The PDK used here is IHP SG13G2 with a modified .lib file: the timing, capacitance and power values were changed, while the .lef, .gds and wire RC files are unchanged. All results below are for the modified .lib, and differ from what the original PDK gives.

[src/rtl/alu_seq_if.sv]
// Handshake bundle between operand fetch (master) and the sequential ALU (slave).
// Input side: in_valid/in_ready with command and operands. Output side: out_valid/out_ready with result and flags.
interface alu_seq_if #(
    parameter int WIDTH = 32
);
    logic             in_valid;
    logic             in_ready;
    logic [3:0]       command;
    logic [WIDTH-1:0] operand_a;
    logic [WIDTH-1:0] operand_b;
    logic             out_valid;
    logic             out_ready;
    logic [WIDTH-1:0] result;
    logic             carryout;
    logic             zero;
    logic             overflow;

    modport master (
        output in_valid, command, operand_a, operand_b, out_ready,
        input  in_ready, out_valid, result, carryout, zero, overflow
    );

    modport slave (
        input  in_valid, command, operand_a, operand_b, out_ready,
        output in_ready, out_valid, result, carryout, zero, overflow
    );
endinterface

[src/rtl/alu_seq.sv]
// Registered WIDTH-bit ALU: 8 logic/arith ops in one cycle, SLL/SRL/SRA iterated 1 bit/cycle.
// Optional ALU_STICKY_FLAGS_EN adds sticky carry/overflow bits with a flags_clr input.
module alu_seq #(
    parameter int WIDTH = 32
) (
    input  logic     clk,
    input  logic     rst_n,
    alu_seq_if.slave bus
`ifdef ALU_STICKY_FLAGS_EN
    ,
    input  logic     flags_clr,
    output logic     sticky_carry,
    output logic     sticky_overflow
`endif
);
    localparam int SHW = $clog2(WIDTH);
    localparam int MSB = WIDTH - 1;

    localparam logic [3:0] CMD_ADD  = 4'd0;
    localparam logic [3:0] CMD_SUB  = 4'd1;
    localparam logic [3:0] CMD_XOR  = 4'd2;
    localparam logic [3:0] CMD_SLT  = 4'd3;
    localparam logic [3:0] CMD_AND  = 4'd4;
    localparam logic [3:0] CMD_NAND = 4'd5;
    localparam logic [3:0] CMD_NOR  = 4'd6;
    localparam logic [3:0] CMD_OR   = 4'd7;
    localparam logic [3:0] CMD_SLL  = 4'd8;
    localparam logic [3:0] CMD_SRL  = 4'd9;
    localparam logic [3:0] CMD_SRA  = 4'd10;

    typedef enum logic {
        S_IDLE,
        S_SHIFT
    } state_t;

    typedef enum logic [1:0] {
        SH_SLL,
        SH_SRL,
        SH_SRA
    } shift_op_t;

    state_t           r_state;
    state_t           w_state_next;
    logic [WIDTH-1:0] r_shift_data;
    logic [SHW-1:0]   r_shift_cnt;
    shift_op_t        r_shift_op;
    logic [WIDTH-1:0] r_result;
    logic             r_carry;
    logic             r_zero;
    logic             r_overflow;
    logic             r_out_valid;

    logic             w_in_ready;
    logic             w_accept;
    logic             w_out_xfer;
    logic             w_is_shift;
    logic [SHW-1:0]   w_shamt;
    shift_op_t        w_cmd_shift_op;
    logic [WIDTH-1:0] w_shift_step;
    logic [WIDTH:0]   w_add;
    logic [WIDTH:0]   w_sub;
    logic             w_add_ovf;
    logic             w_sub_ovf;
    logic             w_slt;
    logic [WIDTH-1:0] w_alu_result;
    logic             w_alu_carry;
    logic             w_alu_overflow;
    logic             w_shift_start;
    logic             w_load;
    logic [WIDTH-1:0] w_load_result;
    logic             w_load_carry;
    logic             w_load_overflow;

    // Single-entry: accept only when idle and the output slot is free or draining now.
    assign w_in_ready = (r_state == S_IDLE) && (!r_out_valid || bus.out_ready);
    assign w_accept   = bus.in_valid && w_in_ready;
    assign w_out_xfer = r_out_valid && bus.out_ready;
    assign w_shamt    = bus.operand_b[SHW-1:0];
    assign w_is_shift = (bus.command == CMD_SLL) || (bus.command == CMD_SRL) ||
                        (bus.command == CMD_SRA);

    // SLT takes A's sign when the signs differ, because A-B can overflow there.
    always_comb begin
        w_add     = {1'b0, bus.operand_a} + {1'b0, bus.operand_b};
        w_sub     = {1'b0, bus.operand_a} + {1'b0, ~bus.operand_b} + (WIDTH + 1)'(1);
        w_add_ovf = (bus.operand_a[MSB] == bus.operand_b[MSB]) && (w_add[MSB] != bus.operand_a[MSB]);
        w_sub_ovf = (bus.operand_a[MSB] != bus.operand_b[MSB]) && (w_sub[MSB] != bus.operand_a[MSB]);
        w_slt     = (bus.operand_a[MSB] != bus.operand_b[MSB]) ? bus.operand_a[MSB] : w_sub[MSB];
    end

    always_comb begin
        // NOTE: every output of a combinational block gets a default first, so no path infers a latch.
        w_alu_result   = '0;
        w_alu_carry    = 1'b0;
        w_alu_overflow = 1'b0;
        case (bus.command)
            CMD_ADD: begin
                w_alu_result   = w_add[WIDTH-1:0];
                w_alu_carry    = w_add[WIDTH];
                w_alu_overflow = w_add_ovf;
            end
            CMD_SUB: begin
                w_alu_result   = w_sub[WIDTH-1:0];
                w_alu_carry    = w_sub[WIDTH];
                w_alu_overflow = w_sub_ovf;
            end
            CMD_XOR:  w_alu_result = bus.operand_a ^ bus.operand_b;
            CMD_SLT:  w_alu_result = {{(WIDTH - 1){1'b0}}, w_slt};
            CMD_AND:  w_alu_result = bus.operand_a & bus.operand_b;
            CMD_NAND: w_alu_result = ~(bus.operand_a & bus.operand_b);
            CMD_NOR:  w_alu_result = ~(bus.operand_a | bus.operand_b);
            CMD_OR:   w_alu_result = bus.operand_a | bus.operand_b;
            CMD_SLL, CMD_SRL, CMD_SRA: w_alu_result = bus.operand_a;
            default:  w_alu_result = '0;
        endcase
    end

    always_comb begin
        w_cmd_shift_op = SH_SRA;
        if (bus.command == CMD_SLL) begin
            w_cmd_shift_op = SH_SLL;
        end else if (bus.command == CMD_SRL) begin
            w_cmd_shift_op = SH_SRL;
        end
    end

    always_comb begin
        w_shift_step = r_shift_data;
        case (r_shift_op)
            SH_SLL:  w_shift_step = r_shift_data << 1;
            SH_SRL:  w_shift_step = r_shift_data >> 1;
            SH_SRA:  w_shift_step = {r_shift_data[MSB], r_shift_data[MSB:1]};
            default: w_shift_step = r_shift_data;
        endcase
    end

    always_comb begin
        w_state_next    = r_state;
        w_shift_start   = 1'b0;
        w_load          = 1'b0;
        w_load_result   = w_alu_result;
        w_load_carry    = w_alu_carry;
        w_load_overflow = w_alu_overflow;
        case (r_state)
            S_IDLE: begin
                if (w_accept) begin
                    if (w_is_shift && (w_shamt != '0)) begin
                        w_state_next  = S_SHIFT;
                        w_shift_start = 1'b1;
                    end else begin
                        w_load = 1'b1;
                    end
                end
            end
            S_SHIFT: begin
                // Final step: the shifted value goes straight to the output registers.
                if (r_shift_cnt == SHW'(1)) begin
                    w_state_next    = S_IDLE;
                    w_load          = 1'b1;
                    w_load_result   = w_shift_step;
                    w_load_carry    = 1'b0;
                    w_load_overflow = 1'b0;
                end
            end
            default: w_state_next = S_IDLE;
        endcase
    end

    // NOTE: sequential state uses non-blocking assignments so all registers update together on the edge.
    always_ff @(posedge clk or negedge rst_n) begin
        if (!rst_n) begin
            r_state <= S_IDLE;
        end else begin
            r_state <= w_state_next;
        end
    end

    // NOTE: the shift datapath is reset too, so an aborted shift leaves no stale operand behind.
    always_ff @(posedge clk or negedge rst_n) begin
        if (!rst_n) begin
            r_shift_data <= '0;
            r_shift_cnt  <= '0;
            r_shift_op   <= SH_SLL;
        end else if (w_shift_start) begin
            r_shift_data <= bus.operand_a;
            r_shift_cnt  <= w_shamt;
            r_shift_op   <= w_cmd_shift_op;
        end else if (r_state == S_SHIFT) begin
            r_shift_data <= w_shift_step;
            r_shift_cnt  <= r_shift_cnt - SHW'(1);
        end
    end

    always_ff @(posedge clk or negedge rst_n) begin
        if (!rst_n) begin
            r_result    <= '0;
            r_carry     <= 1'b0;
            r_zero      <= 1'b0;
            r_overflow  <= 1'b0;
            r_out_valid <= 1'b0;
        end else if (w_load) begin
            r_result    <= w_load_result;
            r_carry     <= w_load_carry;
            r_zero      <= (w_load_result == '0);
            r_overflow  <= w_load_overflow;
            r_out_valid <= 1'b1;
        end else if (w_out_xfer) begin
            r_out_valid <= 1'b0;
        end
    end

`ifdef ALU_STICKY_FLAGS_EN
    logic r_sticky_carry;
    logic r_sticky_overflow;

    // A set from a transferring flag takes priority over flags_clr on the same edge.
    always_ff @(posedge clk or negedge rst_n) begin
        if (!rst_n) begin
            r_sticky_carry    <= 1'b0;
            r_sticky_overflow <= 1'b0;
        end else begin
            if (w_out_xfer && r_carry) begin
                r_sticky_carry <= 1'b1;
            end else if (flags_clr) begin
                r_sticky_carry <= 1'b0;
            end
            if (w_out_xfer && r_overflow) begin
                r_sticky_overflow <= 1'b1;
            end else if (flags_clr) begin
                r_sticky_overflow <= 1'b0;
            end
        end
    end

    assign sticky_carry    = r_sticky_carry;
    assign sticky_overflow = r_sticky_overflow;
`endif

    assign bus.in_ready  = w_in_ready;
    assign bus.out_valid = r_out_valid;
    assign bus.result    = r_result;
    assign bus.carryout  = r_carry;
    assign bus.zero      = r_zero;
    assign bus.overflow  = r_overflow;
endmodule

[src/flat_wrapper.sv]
// flat-port wrapper written by rule: the top's interface ports become plain ports
module alu_seq_flat 
#(
    parameter int WIDTH = 32
)
  (clk, rst_n, bus_in_valid, bus_command, bus_operand_a, bus_operand_b, bus_out_ready, bus_in_ready, bus_out_valid, bus_result, bus_carryout, bus_zero, bus_overflow);
  alu_seq_if #(.WIDTH(WIDTH)) bus_i ();
  input  logic clk;
  input  logic rst_n;
  input wire logic [$bits(bus_i.in_valid)-1:0] bus_in_valid;
  input wire logic [$bits(bus_i.command)-1:0] bus_command;
  input wire logic [$bits(bus_i.operand_a)-1:0] bus_operand_a;
  input wire logic [$bits(bus_i.operand_b)-1:0] bus_operand_b;
  input wire logic [$bits(bus_i.out_ready)-1:0] bus_out_ready;
  output wire logic [$bits(bus_i.in_ready)-1:0] bus_in_ready;
  output wire logic [$bits(bus_i.out_valid)-1:0] bus_out_valid;
  output wire logic [$bits(bus_i.result)-1:0] bus_result;
  output wire logic [$bits(bus_i.carryout)-1:0] bus_carryout;
  output wire logic [$bits(bus_i.zero)-1:0] bus_zero;
  output wire logic [$bits(bus_i.overflow)-1:0] bus_overflow;
  assign bus_i.in_valid = bus_in_valid;
  assign bus_i.command = bus_command;
  assign bus_i.operand_a = bus_operand_a;
  assign bus_i.operand_b = bus_operand_b;
  assign bus_i.out_ready = bus_out_ready;
  assign bus_in_ready = bus_i.in_ready;
  assign bus_out_valid = bus_i.out_valid;
  assign bus_result = bus_i.result;
  assign bus_carryout = bus_i.carryout;
  assign bus_zero = bus_i.zero;
  assign bus_overflow = bus_i.overflow;
  alu_seq #(.WIDTH(WIDTH)) u_core (.clk(clk), .rst_n(rst_n), .bus(bus_i));
endmodule
[config.mk]
export PLATFORM = ihp-sg13g2
export DESIGN_NAME = alu_seq_flat
export DESIGN_NICKNAME = d
export VERILOG_FILES = /design/src/rtl/alu_seq_if.sv /design/src/rtl/alu_seq.sv /design/src/flat_wrapper.sv
export SDC_FILE = /design/constraint.sdc
export NUM_CORES = 1
export LEC_CHECK = 0
export BUFFER_PORTS_ARGS = -buffer_cell sg13g2_buf_4
export CORE_MARGIN = 25
export CORE_UTILIZATION = 51
export DETAILED_ROUTE_END_ITERATION = 12
export GPL_ROUTABILITY_DRIVEN = 0
export GPL_TIMING_DRIVEN = 0
export LIB_FILES = /design/modified/sg13g2_stdcell_typ_1p20V_25C.lib
export PLACE_DENSITY = 0.75
export SETUP_SLACK_MARGIN = 0.4
export SLEW_MARGIN = 30
export SYNTH_ARGS = -nofsm -noshare
export SYNTH_HDL_FRONTEND = slang
export SYNTH_SLANG_ARGS = --single-unit
[constraint.sdc]
create_clock -name clk -period 4.4 [get_ports clk]
set_input_delay 0.22 -clock clk [delete_from_list [all_inputs] [get_ports clk]]
set_output_delay 0.22 -clock clk [all_outputs]
set_load 0.005 [all_outputs]
[ihp-sg13g2_excerpts/config.mk]
# From ihp-sg13g2/config.mk (excerpt)
# A value set with ?= is a default, which the design's own settings replace.
export DONT_USE_CELLS += \
sg13g2_lgcp_1 \
sg13g2_sighold \
sg13g2_slgcp_1 \
sg13g2_dfrbp_2
export CORE_MARGIN ?= 17.5
export PLACE_DENSITY ?= 0.65
export MIN_ROUTING_LAYER    ?= Metal2
export MAX_ROUTING_LAYER    ?= Metal5
[ihp-sg13g2_excerpts/tech.lef]
# From ihp-sg13g2/lef/sg13g2_tech.lef (excerpt)
LAYER Metal2
  TYPE ROUTING ;
  DIRECTION VERTICAL ;
  PITCH 0.48 ;
  WIDTH 0.20 ;
END Metal2
LAYER Metal3
  TYPE ROUTING ;
  DIRECTION HORIZONTAL ;
  PITCH 0.42 ;
  WIDTH 0.20 ;
END Metal3
LAYER Metal4
  TYPE ROUTING ;
  DIRECTION VERTICAL ;
  PITCH 0.48 ;
  WIDTH 0.20 ;
END Metal4
LAYER Metal5
  TYPE ROUTING ;
  DIRECTION HORIZONTAL ;
  PITCH 0.42 ;
  WIDTH 0.20 ;
END Metal5
# From ihp-sg13g2/lef/sg13g2_stdcell.lef (excerpt)
SITE CoreSite
  CLASS CORE ;
  SIZE 0.48 BY 3.78 ;
END CoreSite
[ihp-sg13g2_excerpts/setRC.tcl]
# From ihp-sg13g2/setRC.tcl (excerpt)
# kohm/um and pF/um, for estimates until the routed wires are extracted.
set_layer_rc -layer Metal2 -resistance 2.53519E-03 -capacitance 1.69121E-04
set_layer_rc -layer Metal3 -resistance 1.54329E-03 -capacitance 1.82832E-04
set_layer_rc -layer Metal4 -resistance 6.31424E-04 -capacitance 1.66454E-04
set_layer_rc -layer Metal5 -resistance 6.84051E-04 -capacitance 8.57431E-05
set_wire_rc -signal -resistance 2.07259E-03 -capacitance 1.73072E-04
set_wire_rc -clock -resistance 2.48603E-03 -capacitance 1.44812E-04
[ihp-sg13g2_excerpts/modified/cells.lib]
/* Modified .lib (not the original IHP SG13G2 values) */
/* An excerpt, not the whole library; the values are the modified ones that the flow read. It holds,
   for a selection of cell families, the type with the most total area after synthesis of the first
   run. Some cells of the worst setup path after layout of the first run are included. Some of that
   path's arcs have their delay table, with only the index points near the path's slews and loads.
   Further tables are examples, with their first few index points only. Everything else is left out.
   */
/* /design/modified/sg13g2_stdcell_typ_1p20V_25C.lib (modified) */
library (sg13g2_stdcell_typ_1p20V_25C) {
  delay_model : table_lookup;
  capacitive_load_unit (1,pf);
  leakage_power_unit : "1pW";
  time_unit : "1ns";
  voltage_unit : "1V";
  nom_voltage : 1.2;
  power_lut_template (POWER_7x7ds1) {
    variable_1 : input_transition_time;
    variable_2 : total_output_net_capacitance;
  }
  lu_table_template (TIMING_DELAY_7x7ds1) {
    variable_1 : input_net_transition;
    variable_2 : total_output_net_capacitance;
  }
  power_lut_template (passive_POWER_7x1ds1) {
    variable_1 : input_transition_time;
  }
  cell (sg13g2_a21oi_1) {
    area : 9.072;
    cell_leakage_power : 179.729;
    pin (Y) {
      direction : "output";
      function : "!((A1*A2)+B1)";
      timing () {
        related_pin : "A1";
        timing_sense : negative_unate;
        timing_type : combinational;
        cell_rise (TIMING_DELAY_7x7ds1) {
          index_1 ("0.0186, 0.0966, 0.174");
          index_2 ("0.001, 0.0234");
          values ( \
            "0.0309607, 0.117944", \
            "0.0479475, 0.139367", \
            "0.0572462, 0.157378" \
          );
        }
      }
    }
    pin (A1) {
      direction : "input";
      capacitance : 0.00286322;
    }
    pin (A2) {
      direction : "input";
      capacitance : 0.00289702;
    }
    pin (B1) {
      direction : "input";
      capacitance : 0.00273438;
    }
  }
  cell (sg13g2_and2_1) {
    area : 9.072;
    cell_leakage_power : 240.818;
    pin (X) {
      direction : "output";
      function : "(A*B)";
      timing () {
        related_pin : "A";
        timing_sense : positive_unate;
        timing_type : combinational;
        cell_rise (TIMING_DELAY_7x7ds1) {
          index_1 ("0.0186, 0.0966");
          index_2 ("0.001, 0.0234");
          values ( \
            "0.0371266, 0.0756459", \
            "0.0551528, 0.0942172" \
          );
        }
      }
    }
    pin (A) {
      direction : "input";
      capacitance : 0.0030765;
    }
    pin (B) {
      direction : "input";
      capacitance : 0.00306871;
    }
  }
  cell (sg13g2_buf_1) {
    area : 7.2576;
    cell_leakage_power : 186.436;
    pin (X) {
      direction : "output";
      function : "A";
      timing () {
        related_pin : "A";
        timing_sense : positive_unate;
        timing_type : combinational;
        cell_rise (TIMING_DELAY_7x7ds1) {
          index_1 ("0.0186, 0.0966, 0.174, 0.3294");
          index_2 ("0.001, 0.0234, 0.039, 0.0648, 0.108");
          values ( \
            "0.0293235, 0.0680358, 0.0937457, 0.136183, 0.207072", \
            "0.0489548, 0.0880445, 0.113796, 0.156167, 0.227164", \
            "0.0612349, 0.10076, 0.126462, 0.168905, 0.239807", \
            "0.0784157, 0.119595, 0.14525, 0.1875, 0.258319" \
          );
        }
      }
    }
    pin (A) {
      direction : "input";
      capacitance : 0.00255763;
    }
  }
  cell (sg13g2_buf_2) {
    area : 9.072;
    pin (X) {
      direction : "output";
      function : "A";
      timing () {
        related_pin : "A";
        timing_sense : positive_unate;
        timing_type : combinational;
        cell_rise (TIMING_DELAY_7x7ds1) {
          index_1 ("0.3294, 0.6408, 1.263, 2.5074");
          index_2 ("0.001, 0.0468");
          values ( \
            "0.0901473, 0.135533", \
            "0.118553, 0.169772", \
            "0.156993, 0.217393", \
            "0.209287, 0.283442" \
          );
        }
      }
    }
    pin (A) {
      direction : "input";
      capacitance : 0.00295976;
    }
  }
  cell (sg13g2_dfrbpq_1) {
    area : 48.9888;
    cell_leakage_power : 699.407;
    pin (Q) {
      direction : "output";
      function : "IQ";
      timing () {
        related_pin : "CLK";
        timing_sense : non_unate;
        timing_type : rising_edge;
        cell_rise (TIMING_DELAY_7x7ds1) {
          index_1 ("0.0186, 0.0966");
          index_2 ("0.001, 0.0234");
          values ( \
            "0.090661, 0.128502", \
            "0.112452, 0.150627" \
          );
        }
      }
    }
    pin (CLK) {
      direction : "input";
      capacitance : 0.00276968;
      internal_power () {
        rise_power (passive_POWER_7x1ds1) {
          index_1 ("0.0186, 0.0966, 0.174");
          values ( \
            "0.00673855, 0.0065029, 0.00651901" \
          );
        }
      }
    }
    pin (D) {
      direction : "input";
      capacitance : 0.00141962;
    }
    pin (RESET_B) {
      direction : "input";
      capacitance : 0.00508666;
    }
    ff (IQ,IQN) {
      clear : "RESET_B'";
      clocked_on : "CLK";
      next_state : "D";
    }
  }
  cell (sg13g2_inv_1) {
    area : 5.4432;
    cell_leakage_power : 108.996;
    pin (Y) {
      direction : "output";
      function : "!(A)";
      timing () {
        related_pin : "A";
        timing_sense : negative_unate;
        timing_type : combinational;
        cell_rise (TIMING_DELAY_7x7ds1) {
          index_1 ("0.0186, 0.0966, 0.174");
          index_2 ("0.001, 0.0234, 0.039");
          values ( \
            "0.0189195, 0.0781051, 0.117886", \
            "0.0366467, 0.117189, 0.158555", \
            "0.0455026, 0.148148, 0.194338" \
          );
        }
      }
    }
    pin (A) {
      direction : "input";
      capacitance : 0.00352696;
    }
  }
  cell (sg13g2_mux2_1) {
    area : 18.144;
    cell_leakage_power : 564.116;
    pin (X) {
      direction : "output";
      function : "(!S*A0)+(S*A1)";
      timing () {
        related_pin : "A0";
        timing_sense : positive_unate;
        timing_type : combinational;
        cell_rise (TIMING_DELAY_7x7ds1) {
          index_1 ("0.0186, 0.0966");
          index_2 ("0.001, 0.0234");
          values ( \
            "0.0419918, 0.0795274", \
            "0.0608677, 0.0985802" \
          );
        }
      }
    }
    pin (A0) {
      direction : "input";
      capacitance : 0.00258591;
    }
    pin (A1) {
      direction : "input";
      capacitance : 0.00268269;
    }
    pin (S) {
      direction : "input";
      capacitance : 0.00469679;
    }
  }
  cell (sg13g2_nand2_1) {
    area : 7.2576;
    cell_leakage_power : 156.804;
    pin (Y) {
      direction : "output";
      function : "!(A*B)";
      timing () {
        related_pin : "A";
        timing_sense : negative_unate;
        timing_type : combinational;
        cell_fall (TIMING_DELAY_7x7ds1) {
          index_1 ("0.0966, 0.174");
          index_2 ("0.001, 0.0234");
          values ( \
            "0.032288, 0.101015", \
            "0.0401213, 0.122731" \
          );
        }
      }
    }
    pin (A) {
      direction : "input";
      capacitance : 0.0034054;
    }
    pin (B) {
      direction : "input";
      capacitance : 0.00351418;
    }
  }
  cell (sg13g2_nand2b_1) {
    area : 9.072;
    pin (Y) {
      direction : "output";
      function : "!(!A_N*B)";
      timing () {
        related_pin : "B";
        timing_sense : negative_unate;
        timing_type : combinational;
        cell_fall (TIMING_DELAY_7x7ds1) {
          index_1 ("0.0186, 0.0966, 0.174");
          index_2 ("0.001, 0.0234, 0.039");
          values ( \
            "0.0230918, 0.0808287, 0.119842", \
            "0.0373132, 0.102459, 0.142037", \
            "0.0460098, 0.121287, 0.162836" \
          );
        }
      }
    }
    pin (A_N) {
      direction : "input";
      capacitance : 0.00264577;
    }
    pin (B) {
      direction : "input";
      capacitance : 0.00356994;
    }
  }
  cell (sg13g2_nor2_1) {
    area : 7.2576;
    cell_leakage_power : 121.068;
    pin (Y) {
      direction : "output";
      function : "!(A+B)";
      internal_power () {
        related_pin : "B";
        rise_power (POWER_7x7ds1) {
          index_1 ("0.0186, 0.0966");
          index_2 ("0.001, 0.0234, 0.039");
          values ( \
            "0.00141704, 0.00168208, 0.00168367", \
            "0.00136412, 0.0015214, 0.00154393" \
          );
        }
      }
    }
    pin (A) {
      direction : "input";
      capacitance : 0.00377044;
    }
    pin (B) {
      direction : "input";
      capacitance : 0.00361963;
    }
  }
  cell (sg13g2_nor4_1) {
    area : 10.8864;
    pin (Y) {
      direction : "output";
      function : "!(A+B+C+D)";
      timing () {
        related_pin : "C";
        timing_sense : negative_unate;
        timing_type : combinational;
        cell_rise (TIMING_DELAY_7x7ds1) {
          index_1 ("0.0186, 0.0966");
          index_2 ("0.039, 0.0648, 0.108");
          values ( \
            "0.383502, 0.595365, 0.950131", \
            "0.402034, 0.614429, 0.969591" \
          );
        }
      }
    }
    pin (A) {
      direction : "input";
      capacitance : 0.00370357;
    }
    pin (B) {
      direction : "input";
      capacitance : 0.00372372;
    }
    pin (C) {
      direction : "input";
      capacitance : 0.00368569;
    }
    pin (D) {
      direction : "input";
      capacitance : 0.00351241;
    }
  }
  cell (sg13g2_o21ai_1) {
    area : 9.072;
    cell_leakage_power : 262.145;
    pin (Y) {
      direction : "output";
      function : "!((A1+A2)*B1)";
      timing () {
        related_pin : "A1";
        timing_sense : negative_unate;
        timing_type : combinational;
        cell_rise (TIMING_DELAY_7x7ds1) {
          index_1 ("0.0186, 0.0966");
          index_2 ("0.001, 0.0234");
          values ( \
            "0.0374312, 0.125231", \
            "0.053395, 0.143378" \
          );
        }
      }
      internal_power () {
        related_pin : "B1";
        rise_power (POWER_7x7ds1) {
          index_1 ("0.0186, 0.0966, 0.174");
          index_2 ("0.001, 0.0234");
          values ( \
            "0.00134639, 0.00175468", \
            "0.00122446, 0.00156704", \
            "0.00134234, 0.00145203" \
          );
        }
      }
    }
    pin (A1) {
      direction : "input";
      capacitance : 0.00401214;
    }
    pin (A2) {
      direction : "input";
      capacitance : 0.00397531;
    }
    pin (B1) {
      direction : "input";
      capacitance : 0.00381946;
    }
  }
  cell (sg13g2_or2_1) {
    area : 9.072;
    cell_leakage_power : 224.045;
    pin (X) {
      direction : "output";
      function : "(A+B)";
      timing () {
        related_pin : "A";
        timing_sense : positive_unate;
        timing_type : combinational;
        cell_rise (TIMING_DELAY_7x7ds1) {
          index_1 ("0.0186, 0.0966");
          index_2 ("0.001, 0.0234, 0.039");
          values ( \
            "0.0326927, 0.0709578, 0.0961489", \
            "0.0542476, 0.0928162, 0.118038" \
          );
        }
      }
    }
    pin (A) {
      direction : "input";
      capacitance : 0.00229594;
    }
    pin (B) {
      direction : "input";
      capacitance : 0.00213632;
    }
  }
  cell (sg13g2_xnor2_1) {
    area : 14.5152;
    cell_leakage_power : 360.319;
    pin (Y) {
      direction : "output";
      function : "!(A^B)";
      timing () {
        related_pin : "A";
        timing_sense : non_unate;
        timing_type : combinational;
        cell_rise (TIMING_DELAY_7x7ds1) {
          index_1 ("0.0186, 0.0966");
          index_2 ("0.001, 0.0234, 0.039");
          values ( \
            "0.0326377, 0.111849, 0.165808", \
            "0.0491627, 0.13115, 0.185327" \
          );
        }
      }
    }
    pin (A) {
      direction : "input";
      capacitance : 0.00663371;
    }
    pin (B) {
      direction : "input";
      capacitance : 0.00600421;
    }
  }
}
Results with the modified .lib:
Use of the excerpt's cells after synthesis of the first run
- instances and area (cell ; count ; total area (um^2)):
    dfrbpq_1 ; 76 ; 3723.1
    o21ai_1 ; 220 ; 1995.8
    nor2_1 ; 266 ; 1930.5
    buf_1 ; 197 ; 1429.7
    a21oi_1 ; 151 ; 1369.9
    nand2_1 ; 168 ; 1219.3
    nand2b_1 ; 66 ; 598.8
    xnor2_1 ; 41 ; 595.1
    mux2_1 ; 32 ; 580.6
    inv_1 ; 88 ; 479.0
    and2_1 ; 36 ; 326.6
    nor4_1 ; 22 ; 239.5
    buf_2 ; 25 ; 226.8
    or2_1 ; 24 ; 217.7
    types not in the excerpt (21) ; 508 ; 5931.0
    total ; 1920 ; 20863.5

Cell delays on the worst setup path of the routed design of the first run
Extracted parasitics: loads include the wires, and delays are computed at the effective capacitance, not at the whole load.
- path type: reg2reg
- clock arrival at the launching flip-flop: 0.1750 ns
- arc by arc (cell ; pins ; edge in and out ; input wire delay (ns) ; input slew (ns) ; output load (pF) ; cell delay (ns) ; arrival at the output (ns)):
    dfrbpq_1 ; CLK to Q ; rise to rise ; 0.0000 ; 0.0146 ; 0.0046 ; 0.0957 ; 0.2707
    buf_1 ; A to X ; rise to rise ; 0.0001 ; 0.0175 ; 0.0348 ; 0.0862 ; 0.3570
    nand2b_1 ; B to Y ; rise to fall ; 0.0005 ; 0.0868 ; 0.0148 ; 0.0752 ; 0.4326
    nor4_1 ; C to Y ; fall to rise ; 0.0001 ; 0.0617 ; 0.0600 ; 0.5651 ; 0.9978
    buf_2 ; A to X ; rise to rise ; 0.0013 ; 0.7161 ; 0.0406 ; 0.1676 ; 1.1667
    buf_1 ; A to X ; rise to rise ; 0.0001 ; 0.0640 ; 0.0746 ; 0.1623 ; 1.3291
    buf_1 ; A to X ; rise to rise ; 0.0008 ; 0.1814 ; 0.0185 ; 0.0929 ; 1.4228
    buf_1 ; A to X ; rise to rise ; 0.0001 ; 0.0502 ; 0.0636 ; 0.1401 ; 1.5630
    buf_1 ; A to X ; rise to rise ; 0.0038 ; 0.1547 ; 0.0244 ; 0.0989 ; 1.6657
    buf_1 ; A to X ; rise to rise ; 0.0002 ; 0.0626 ; 0.0668 ; 0.1496 ; 1.8156
    buf_1 ; A to X ; rise to rise ; 0.0015 ; 0.1627 ; 0.0166 ; 0.0868 ; 1.9040
    buf_1 ; A to X ; rise to rise ; 0.0001 ; 0.0459 ; 0.0639 ; 0.1410 ; 2.0450
    nand2_1 ; A to Y ; rise to fall ; 0.0008 ; 0.1559 ; 0.0157 ; 0.0902 ; 2.1361
    o21ai_1 ; B1 to Y ; fall to rise ; 0.0004 ; 0.0746 ; 0.0275 ; 0.0830 ; 2.2195
    nand4_1 ; A to Y ; rise to fall ; 0.0008 ; 0.1650 ; 0.0046 ; 0.0801 ; 2.3004
    o21ai_1 ; A1 to Y ; fall to rise ; 0.0000 ; 0.0650 ; 0.0029 ; 0.0546 ; 2.3550
- arrival: 2.3550 ns
- required time: 4.5010 ns
- path slack: 2.1460 ns

Results with the modified .lib:
==> impl_results.md, run 1 <==
- Std cell rows: 53
- Setup TNS: 0 ns
- Crit-path cells: buf_1 > nand2b_1 > nor4_1 > buf_2 > buf_1 > buf_1 > buf_1 > buf_1 > buf_1 > buf_1 > buf_1 > nand2_1 > o21ai_1 > nand4_1 > o21ai_1
- Clk slew on worst S/H paths: 0.01 ns
- Tapcells: 0
- CTS tree: done
- # port buffers: 53
- Wl on Metal2: 28200 um
- Post-synth top cells: nor2_1, o21ai_1, buf_1
- Largest net degree at the start of global routing: 17
- Hold path depth: 2
- WL Metal3: 32800 um
- FF-to-FF path depth: 15
- NumNets Final: 2214
- Netlist cell types: 35
- Postcts setup bufs: 0
- Clk_skew: between 0.008 and 0.009 ns
- Status: complete, but fails checks
- HP Class: reg -> reg
- CP startpoint kind: register
- Max cap viols: 0
- Cell Pwr Density: 142 mW/mm2
- Clk root buf: buf_8
- Crit path launch: u_core.r_shift_cnt[0]$_DFFE_PN0P_
- Worst path most repeated cell: buf_1
- Final hold viol count: 0
- Vias in the first global route: 14699
- Height of the die: ~250 um
- Main synth FF type: dfrbpq_1
- R2R Path Start: u_core.r_shift_cnt[0]$_DFFE_PN0P_
- Drt total wl: 75400 um
- Clk buf depth: 2
- WL/cell: 35.2 um
- Tot GR Track Use: 15.0%
- Die Wd: 252 um
- Worst skew pair latency: 0.17 ns
- Yosys Warn Count: 1
- Top-count cell post-synth: nor2_1
- RSZ-0062 raised after global routing: no
- Fraction of layout cells with a size suffix above 1: 5.78%
- CTS Buf Count: 17
- Max-fanout violation count: 1
- Hold Path Origin: u_core.bus.result[13]$_DFFE_PN0P_
- First DRT Iteration DRCs: between 2000 and 2500
- DRT antenna net count: 0
- Dpl hpwl: 62800 um
- Post-Synthesis Cell Area: 0.0209 mm2
- Initial antenna violation count: 0
- Crit path max fanout: 8
- Cells after Synth: approximately 1900
- # DRC: 0
- Synth Register Bits: 76
- CTS hold repair buffers: 0
- Critical-path top delay cell: nor4_1
- Dominant cell type by area after synthesis: dfrbpq_1
- Maximum vdd drop: 6.25 mV
- Post-Syn Nets: about 2000
- Avg Vias per Cell: about 7.5
- Worst EP required: 4.50 ns
- CTS sink count: between 70 and 80
- CTS resizes: 0
- Crit path largest cell delay: 0.57 ns
- Worst Max-Slew Pin Slew: slightly above 0.7 ns
- First-pass GRT wire length: 110000 um
- Top cells by area, synth: dfrbpq_1, o21ai_1, nor2_1
- Critical path class: reg -> reg
- Worst Path Arrival: 2.36 ns
- Final-report max-slew violation count: 0
- Total power: 3.35 mW
- Area delta synth->final: 12.7%
- Final min period: between 2 and 2.5 ns
- Initial Util: about half
- # IOs: 109
- N_diodes: 0
- Syn Area/Cell: 10.9 um2
- Core box area: 0.0404 mm2
- Worst slew margin: slightly above 70%
- Reg2reg setup slack: 2.15 ns
- Via count: ~16000
- Die area: 0.0636 mm2
- Leakage: around 2100 nW
- Final Util: 58.2%
- GRT overflow: 0
- # H-tree levels: 4
- Final Cycle Share: 51.2%
- CP Capture Type: register
- Endpoints failing setup: 0
- Share of the synthesized area in the top cell type: 17.8%
- Failing checks: fanout limit
- Metal4 wire len: 12900 um
- Drt first pass iters: 5
- Sequential-to-total area share from yosys stat: 17.8%
- Fmax achieved: 444 MHz
worst paths after layout:
kind,end
min in group asynchronous,u_core.r_shift_data[0]$_DFFE_PN0P_
max in group asynchronous,u_core.bus.result[24]$_DFFE_PN0P_
worst min register to register,u_core.bus.result[13]$_DFFE_PN0P_
worst min-delay path,u_core.bus.result[13]$_DFFE_PN0P_
worst max-delay path,u_core.bus.zero$_DFFE_PN0P_
worst max register to register,u_core.bus.zero$_DFFE_PN0P_
sequential cells by signal, indices dropped and copies added (netlist names):
register / count
u_core.bus.result: 32
u_core.r_shift_data: 32
u_core.r_shift_cnt: 5
u_core.r_shift_op: 2
u_core.bus.carryout: 1
u_core.bus.out_valid: 1
u_core.bus.overflow: 1
u_core.bus.zero: 1
u_core.r_state: 1
layer usage:
| metal | vias up | share of wire, % | track usage (%) |
|---|---|---|---|
| Metal1 | 7224 | - | - |
| Metal2 | 7124 | 37 | 32.7 |
| Metal3 | 1475 | 43 | 23.6 |
| Metal4 | 183 | 17 | 4.78 |
| Metal5 | - | 2.0 | 0.454 |
cells by family (layout without fill, tap and decap cells):
logic type | after synthesis | count (layout) | share of synthesized area, %
flops | 76 | 76 | 17.8
buf+inv | 322 | 546 | 11.1
mux | 32 | 32 | 2.78
xor+xnor | 54 | 54 | 3.76
simple gates | 859 | 859 | 35.5
compound gates | 577 | 577 | 29.0
cells in the final DEF (no fill, tap or decap), types with 58 or more instances in the layout:
master	n
buf_1	347
nor2_1	266
o21ai_1	220
nand2_1	168
a21oi_1	151
a221oi_1	91
inv_1	88
nor3_1	78
dfrbpq_1	76
nand3_1	71
nand2b_1	66
buf_4	59
a21o_1	58
per-stage QoR:
stage          cell area (um2)  std cells  hold slack, ns  setup WS [ns]
3_3_place_gp             21600       1973           0.157           2.40
4_1_cts                  23500       2144           0.163           2.25
3_5_place_dp             22700       2123           0.158           2.25
6_report                 23500       2144           0.160           2.15
2_1_floorplan            20900       1920           0.153           2.87
5_1_grt                  23500       2144           0.167           2.10
critical path: cells and delay by family, from the launching register on:
kind            cells  cell delay [ns]
flops               1             0.10
buf+inv             9             1.13
simple gates        4             0.82
compound gates      2             0.13
power breakdown:
group | internal, mW | switching [mW] | total, mW
Clock | 0.384 | 0.244 | 0.629
Sequential | 0.821 | 0.133 | 0.954
Combinational | 0.533 | 1.23 | 1.76
Total | 1.74 | 1.61 | 3.35
area by class of cell:
type / count / area [um2]
fillers: 2362 / 16900
inverters: 91 / 501
repair buffers: 203 / 1860
clock buffers: 21 / 786
plain buffers: 231 / 1810
multi-input cells: 1522 / 14800
flip-flops and latches: 76 / 3720
Power figures use the tool's default switching activity.
==> run 2, diff against run 1 <==
Settings changed: ABC_AREA from default to 1, PLACE_DENSITY 0.75 to 0.8.
Clock period 4.4 ns to 1.8 ns, I/O delays scaled along.
Results with the modified .lib:
==> run 2 against run 1 <==
  * The flow finishes with violations (fanout limit, setup timing)
  * Sequential share of layout area up 2.7 points
  * Synthesized cell count down 31%
  * Setup slack worse by 2.5 ns
  * Hold slack worse by 0.13 ns
  * Non-clock buffer count up 79
  * Clock skew down 0.0028 ns
  * First-iteration DRC count down 27%
  * Fmax up 6.5%
  * Critical path type unchanged
==> impl_results.md, run 2 <==
- Worst EP required: 1.90 ns
- Clk network pwr share: a little under a fifth
- Placed Area: 0.0168 mm2
- CTS hold repair buffers: 0
- Maximum vdd drop: 14.4 mV
- Setup WS pre-CTS: -0.269 ns
- Cell Pwr Density: roughly 430 mW/mm2
- Register share of total power: ~30%
- Worst path most repeated cell: buf_1
- WL Metal3: between 20000 and 25000 um
- Final Cycle Share: 118%
- Worst slew margin: about nine tenths
- # H-tree levels: 4
- Failing checks: fanout limit, setup timing
- Cell-internal power: 4.60 mW
- Initial Util: 52.4%
- Drt first pass iters: 7
- Clk buf depth: 2
- Vias in the first global route: about 11000
- Fmax achieved: around 470 MHz
- Core box area: roughly 0.028 mm2
- Area delta synth->final: 37.0%
- Cells after Synth: ~1300
- Status: complete, but fails checks
- CTS Buf Count: 17
- Initial antenna violation count: 0
- Final hold viol count: 0
- Top Metal Used: Metal5
- Top-count cell post-synth: nor2_1
- Worst Max-Slew Pin Slew: between 0.2 and 0.3 ns
- Metal4 wire len: 9820 um
- First-pass GRT wire length: between 70000 and 80000 um
- Final min period: 2.12 ns
- CTS tree: done
- Wl on Metal2: 22700 um
- Yosys Warn Count: 1
- Clk root buf: buf_8
- WL/cell: 30.5 um
- CP Capture Type: register
- # port buffers: 106
- Final-report max-slew violation count: 0
- Clk_skew: 0.00532 ns
- Synth Register Bits: 76
- Post-Syn Nets: 1392
- Endpoints failing setup: 6
- RSZ-0062 raised after global routing: yes
- NumNets Final: 1864
- Tapcells: 0
- Avg Vias per Cell: 6.76
- First DRT Iteration DRCs: 1475
- Combinational Power Share: 51.9%
- Post-synth top cells: nor2_1, nand2_1, inv_1
- # fillers: about 1300
- Clk slew on worst S/H paths: 0.02 ns
- Via count: between 10000 and 15000
- GRT overflow: 0
- Leakage: 1170 nW
- Sequential-to-total area share from yosys stat: between 20% and 30%
- Max-fanout violation count: 1
- # DRC: 0
- Height of the die: 220 um
- Setup TNS: -1.07 ns
- Max cap viols: 0
- Die area: 0.0483 mm2
- CTS sink count: 76
- Die Wd: 220 um
- # IOs: between 100 and 150
- Most frequent cells in the layout: buf_1, nor2_1, nand2_1
- CP startpoint kind: register
- Crit path largest cell delay: ~0.1 ns
- Share of the synthesized area in the top cell type: 25.3%
- Most common cell after layout, fill and taps aside: buf_1
- HP Class: in -> reg
- Worst Path Arrival: ~2.2 ns
- Netlist cell types: 33
- Dpl hpwl: 35400 um
- Critical-path top delay cell: dfrbpq_2
- Fraction of layout cells with a size suffix above 1: roughly 22%
- Main synth FF type: dfrbpq_1
- N_diodes: 0
- Post-Synthesis Cell Area: 0.0147 mm2
- Dominant cell type by area after synthesis: dfrbpq_1
- Critical path class: reg -> reg
- Crit path max fanout: 2
- Largest net degree at the start of global routing: 17
- Net Sw Frac: 46.5%
- DRT antenna net count: 0
- Std cell rows: 44
- Switching pwr: 4.01 mW
- Drt total wl: 54800 um
- Top cells by area, synth: dfrbpq_1, nor2_1, nand2_1
- Tot GR Track Use: 13.7%
- Final worst-path setup slack: -0.316 ns
- Syn Area/Cell: 11.1 um2
- Worst skew pair latency: 0.17 ns
- Fin area: roughly 0.02 mm2
run 2: cells by family after synthesis:
kind of cell	Yosys count	share of synthesized area, %
and+or+nand+nor	682	38.5
AOI/OAI and AO/OA	316	22.9
buffers and inverters	220	10.5
DFF	76	25.3
xor gates and xnor gates	17	1.68
muxes	9	1.12
run 2: what timing repair did:
action,4_1_cts,5_1_grt
pin swaps,33,25
setup buffers,207,72
gates resized for setup,72,86
setup endpoints to repair,13,15
run 2: stage by stage:
| step | hold slack (ns) | utilization [%] | total power [mW] | instances |
|---|---|---|---|---|
| finish | 0.0277 | 71.7 | 8.61 | 1794 |
| global route | 0.0229 | 71.7 | 9.02 | 1794 |
| CTS | 0.0165 | 69.0 | 7.75 | 1722 |
| detailed placement | 0.165 | 59.8 | 5.71 | 1494 |
| global placement | 0.160 | 58.0 | 5.49 | 1426 |
| floorplan | 0.146 | - | 4.32 | 1320 |
run 2: routing by layer:
metal   vias to the layer above  global-route usage, %
Metal5                        -                 0.0794
Metal1                     5475                      -
Metal4                       91                   2.79
Metal2                     5325                   33.2
Metal3                     1241                   20.5
run 2: final timing paths:
check / startpoint / endpoint / depth (start not counted) / slack [ns]
hold / removal: bus_operand_b[0] / u_core.r_shift_cnt[0]$_DFFE_PN0P_ / 3 / 0.03
setup reg to reg: u_core.r_shift_cnt[0]$_DFFE_PN0P_ / u_core.r_state$_DFF_PN0_ / 46 / -0.32
hold reg to reg: u_core.bus.result[14]$_DFFE_PN0P_ / u_core.bus.result[14]$_DFFE_PN0P_ / 1 / 0.17
min in group asynchronous: rst_n / u_core.r_shift_data[28]$_DFFE_PN0P_ / 2 / 0.11
max in group asynchronous: rst_n / u_core.r_shift_data[2]$_DFFE_PN0P_ / 4 / 1.33
setup / recovery: u_core.r_shift_cnt[0]$_DFFE_PN0P_ / u_core.r_state$_DFF_PN0_ / 46 / -0.32
run 2: cell type report:
type / instances / area, um2 / share of cell area [%]
multi-input combinational: 1024 / 9670 / 48.0
inverter: 160 / 974 / 4.83
clock buffer: 21 / 786 / 3.90
sequential: 76 / 3740 / 18.5
buffer: 60 / 657 / 3.26
timing repair buffer: 453 / 4330 / 21.5
run 2: worst max-delay path: cells and delay by family, from the launching register on:
kind                   cells  cell delay, ns
buffers and inverters     43            1.74
and+or+nand+nor            2            0.13
DFF                        1            0.10
AOI/OAI and AO/OA          1            0.10
run 2: power by group through the flow:
stage                     clock network [mW]  registers (mW)  logic (mW)
final                                   1.60            2.54        4.47
after global placement                     0            2.44        3.05
after CTS                               1.56            2.47        3.71
after floorplan                            0            2.35        1.96
after global routing                    1.66            2.59        4.77
after detailed placement                   0            2.45        3.26
==> run 3, diff against run 2 <==
Settings changed: PLACE_DENSITY 0.8 to 0.7.
Clock period 1.8 ns to 2.7 ns, I/O delays scaled along.
Results with the modified .lib:
==> run 3 against run 2 <==
  * The flow finishes with violations (fanout limit)
  * Largest power group unchanged
  * Fmax is 0.53% higher
  * Critical endpoint is now u_core.bus.zero$_DFFE_PN0P_
  * Clock power is 34% lower
  * Register-to-register slack better by 0.91 ns
==> impl_results.md, run 3 (synthesis gave the netlist of run 2 again) <==
- Initial antenna violation count: 0
- DRT antenna net count: 0
- Crit path largest cell delay: 0.12 ns
- Fmax achieved: approximately 480 MHz
- CTS sink count: 76
- Cell Pwr Density: 281 mW/mm2
- Worst Max-Slew Pin Slew: ~0.27 ns
- Clk network pwr share: 21.4%
- Setup TNS: 0 ns
- Largest net degree at the start of global routing: 17
- Clk_skew: 0.00950 ns
- First-pass GRT wire length: 68800 um
- CTS Buf Count: 17
- NumNets Final: 1588
- Drt first pass iters: 5
- Height of the die: 220 um
- Max-fanout violation count: 1
- RSZ-0062 raised after global routing: no
- Initial Util: 52.4%
- Hold path depth: 3
- Fraction of layout cells with a size suffix above 1: 16.5%
- Clk slew on worst S/H paths: about 0.02 ns
- Tapcells: 0
- # DRC: 0
- Register share of total power: 33.1%
- Die area: just under 0.05 mm2
- Clk buf depth: 2
- # H-tree levels: 4
- Final Cycle Share: 78.0%
- Total power: approximately 4.9 mW
- CTS tree: done
- CTS hold repair buffers: 0
- Tot GR Track Use: 12.6%
- FF-to-FF End: u_core.bus.zero$_DFFE_PN0P_
- N_diodes: 0
- Std cell rows: 44
- Vias in the first global route: 9710
- Final hold viol count: 0
- Maximum vdd drop: 7.87 mV
- Drt total wl: 45900 um
- Worst EP required: 2.81 ns
- Status: complete, but fails checks
- FF-to-FF path depth: 33
- Leakage: roughly 1300 nW
- Cell-internal power: between 2 and 3 mW
- CP startpoint kind: register
- WL/cell: 30.2 um
- Combinational Power Share: 45.4%
- Final-report max-slew violation count: 0
- Via count: ~10000
- Reg2reg setup slack: 0.60 ns
- Most common cell after layout, fill and taps aside: nor2_1
- Switching pwr: 2.17 mW
- Critical-path top delay cell: dfrbpq_1
- GRT overflow: 0
- HP Class: in -> reg
- Failing checks: fanout limit
- Net Sw Frac: 44.0%
- Max cap viols: 0
- CP Capture Type: register
- R2R Path Start: u_core.r_shift_op[1]$_DFFE_PN0P_
- Dpl hpwl: 37300 um
- # fillers: 1644
- First DRT Iteration DRCs: 920
- Hold Path Origin: bus_operand_b[0]
- Clk root buf: buf_8
- Critical path class: reg -> reg
- Core box area: between 0.02 and 0.03 mm2
- # port buffers: between 100 and 150
- Most frequent cells in the layout: nor2_1, nand2_1, inv_1
- Worst skew pair latency: 0.18 ns
- Area delta synth->final: 19.3%
- # IOs: 109
- Worst path most repeated cell: nand2_1
- Worst slew margin: 89.2%
- Crit path max fanout: 8
- Worst Path Arrival: 2.21 ns
- Die Wd: around 220 um
- Final min period: 2.10 ns
- Endpoints failing setup: 0
- Hold endpoint: u_core.r_shift_cnt[0]$_DFFE_PN0P_
- Avg Vias per Cell: 6.65
## run 3: what timing repair did
action	4_1_cts	5_1_grt
endpoints found under the hold margin	0	0
gates resized for setup	0	2
setup buffers	0	3
setup endpoints to repair	0	1
## run 3: worst max path at each step
stage                                           start                           to  slack, ns  cells past startpoint
detailed placement  u_core.r_shift_cnt[0]$_DFFE_PN0P_  u_core.bus.zero$_DFFE_PN0P_       0.51                     31
floorplan                            bus_operand_b[1]  u_core.bus.zero$_DFFE_PN0P_       1.08                     46
global route         u_core.r_shift_op[1]$_DFFE_PN0P_  u_core.bus.zero$_DFFE_PN0P_       0.43                     33
finish               u_core.r_shift_op[1]$_DFFE_PN0P_  u_core.bus.zero$_DFFE_PN0P_       0.60                     33
CTS                 u_core.r_shift_cnt[0]$_DFFE_PN0P_  u_core.bus.zero$_DFFE_PN0P_       0.50                     31
global placement                       bus_command[3]  u_core.bus.zero$_DFFE_PN0P_       0.54                     33
## run 3: critical path, delay by kind of cell (launching register included)
family / cells / cell delay, ns
buffers and inverters: 4 / 0.28
AO/OA/AOI/OAI: 4 / 0.29
AND/OR/NAND/NOR: 25 / 1.35
flip-flops: 1 / 0.12
## run 3: cell type report
type | instances | area [um2] | area share (%)
repair buffers | 177 | 2060 | 11.7
clock buffers | 21 | 786 | 4.47
flip-flops and latches | 76 | 3720 | 21.2
multi-input cells | 1024 | 9440 | 53.8
inverters | 160 | 907 | 5.17
plain buffers | 60 | 639 | 3.64
## run 3: stage by stage
stage / instances / utilization [%] / hold slack [ns] / setup slack, ns / instance area [um2]
floorplan: 1320 / - / 0.155 / 1.08 / 14700
global placement: 1426 / 57.8 / 0.164 / 0.541 / 16300
detailed placement: 1494 / 59.6 / 0.163 / 0.508 / 16700
CTS: 1515 / 62.4 / 0.0601 / 0.503 / 17500
global route: 1518 / 62.5 / 0.0590 / 0.434 / 17600
finish: 1518 / 62.5 / 0.0743 / 0.595 / 17600
## run 3: layer usage
metal,routed length (um),vias to the layer above,GRT usage (%)
Metal1,-,4925,-
Metal2,20700,4617,29.3
Metal3,21800,530,21.7
Metal4,3250,18,0.256
Metal5,159,-,0
## run 3: power by group through the flow
stage	Combinational [mW]	Sequential [mW]	Clock (mW)
after floorplan	1.30	1.57	0
after global placement	2.07	1.62	0
after detailed placement	2.19	1.63	0
after CTS	2.22	1.63	1.07
after global routing	2.48	1.67	1.11
final	2.24	1.64	1.06
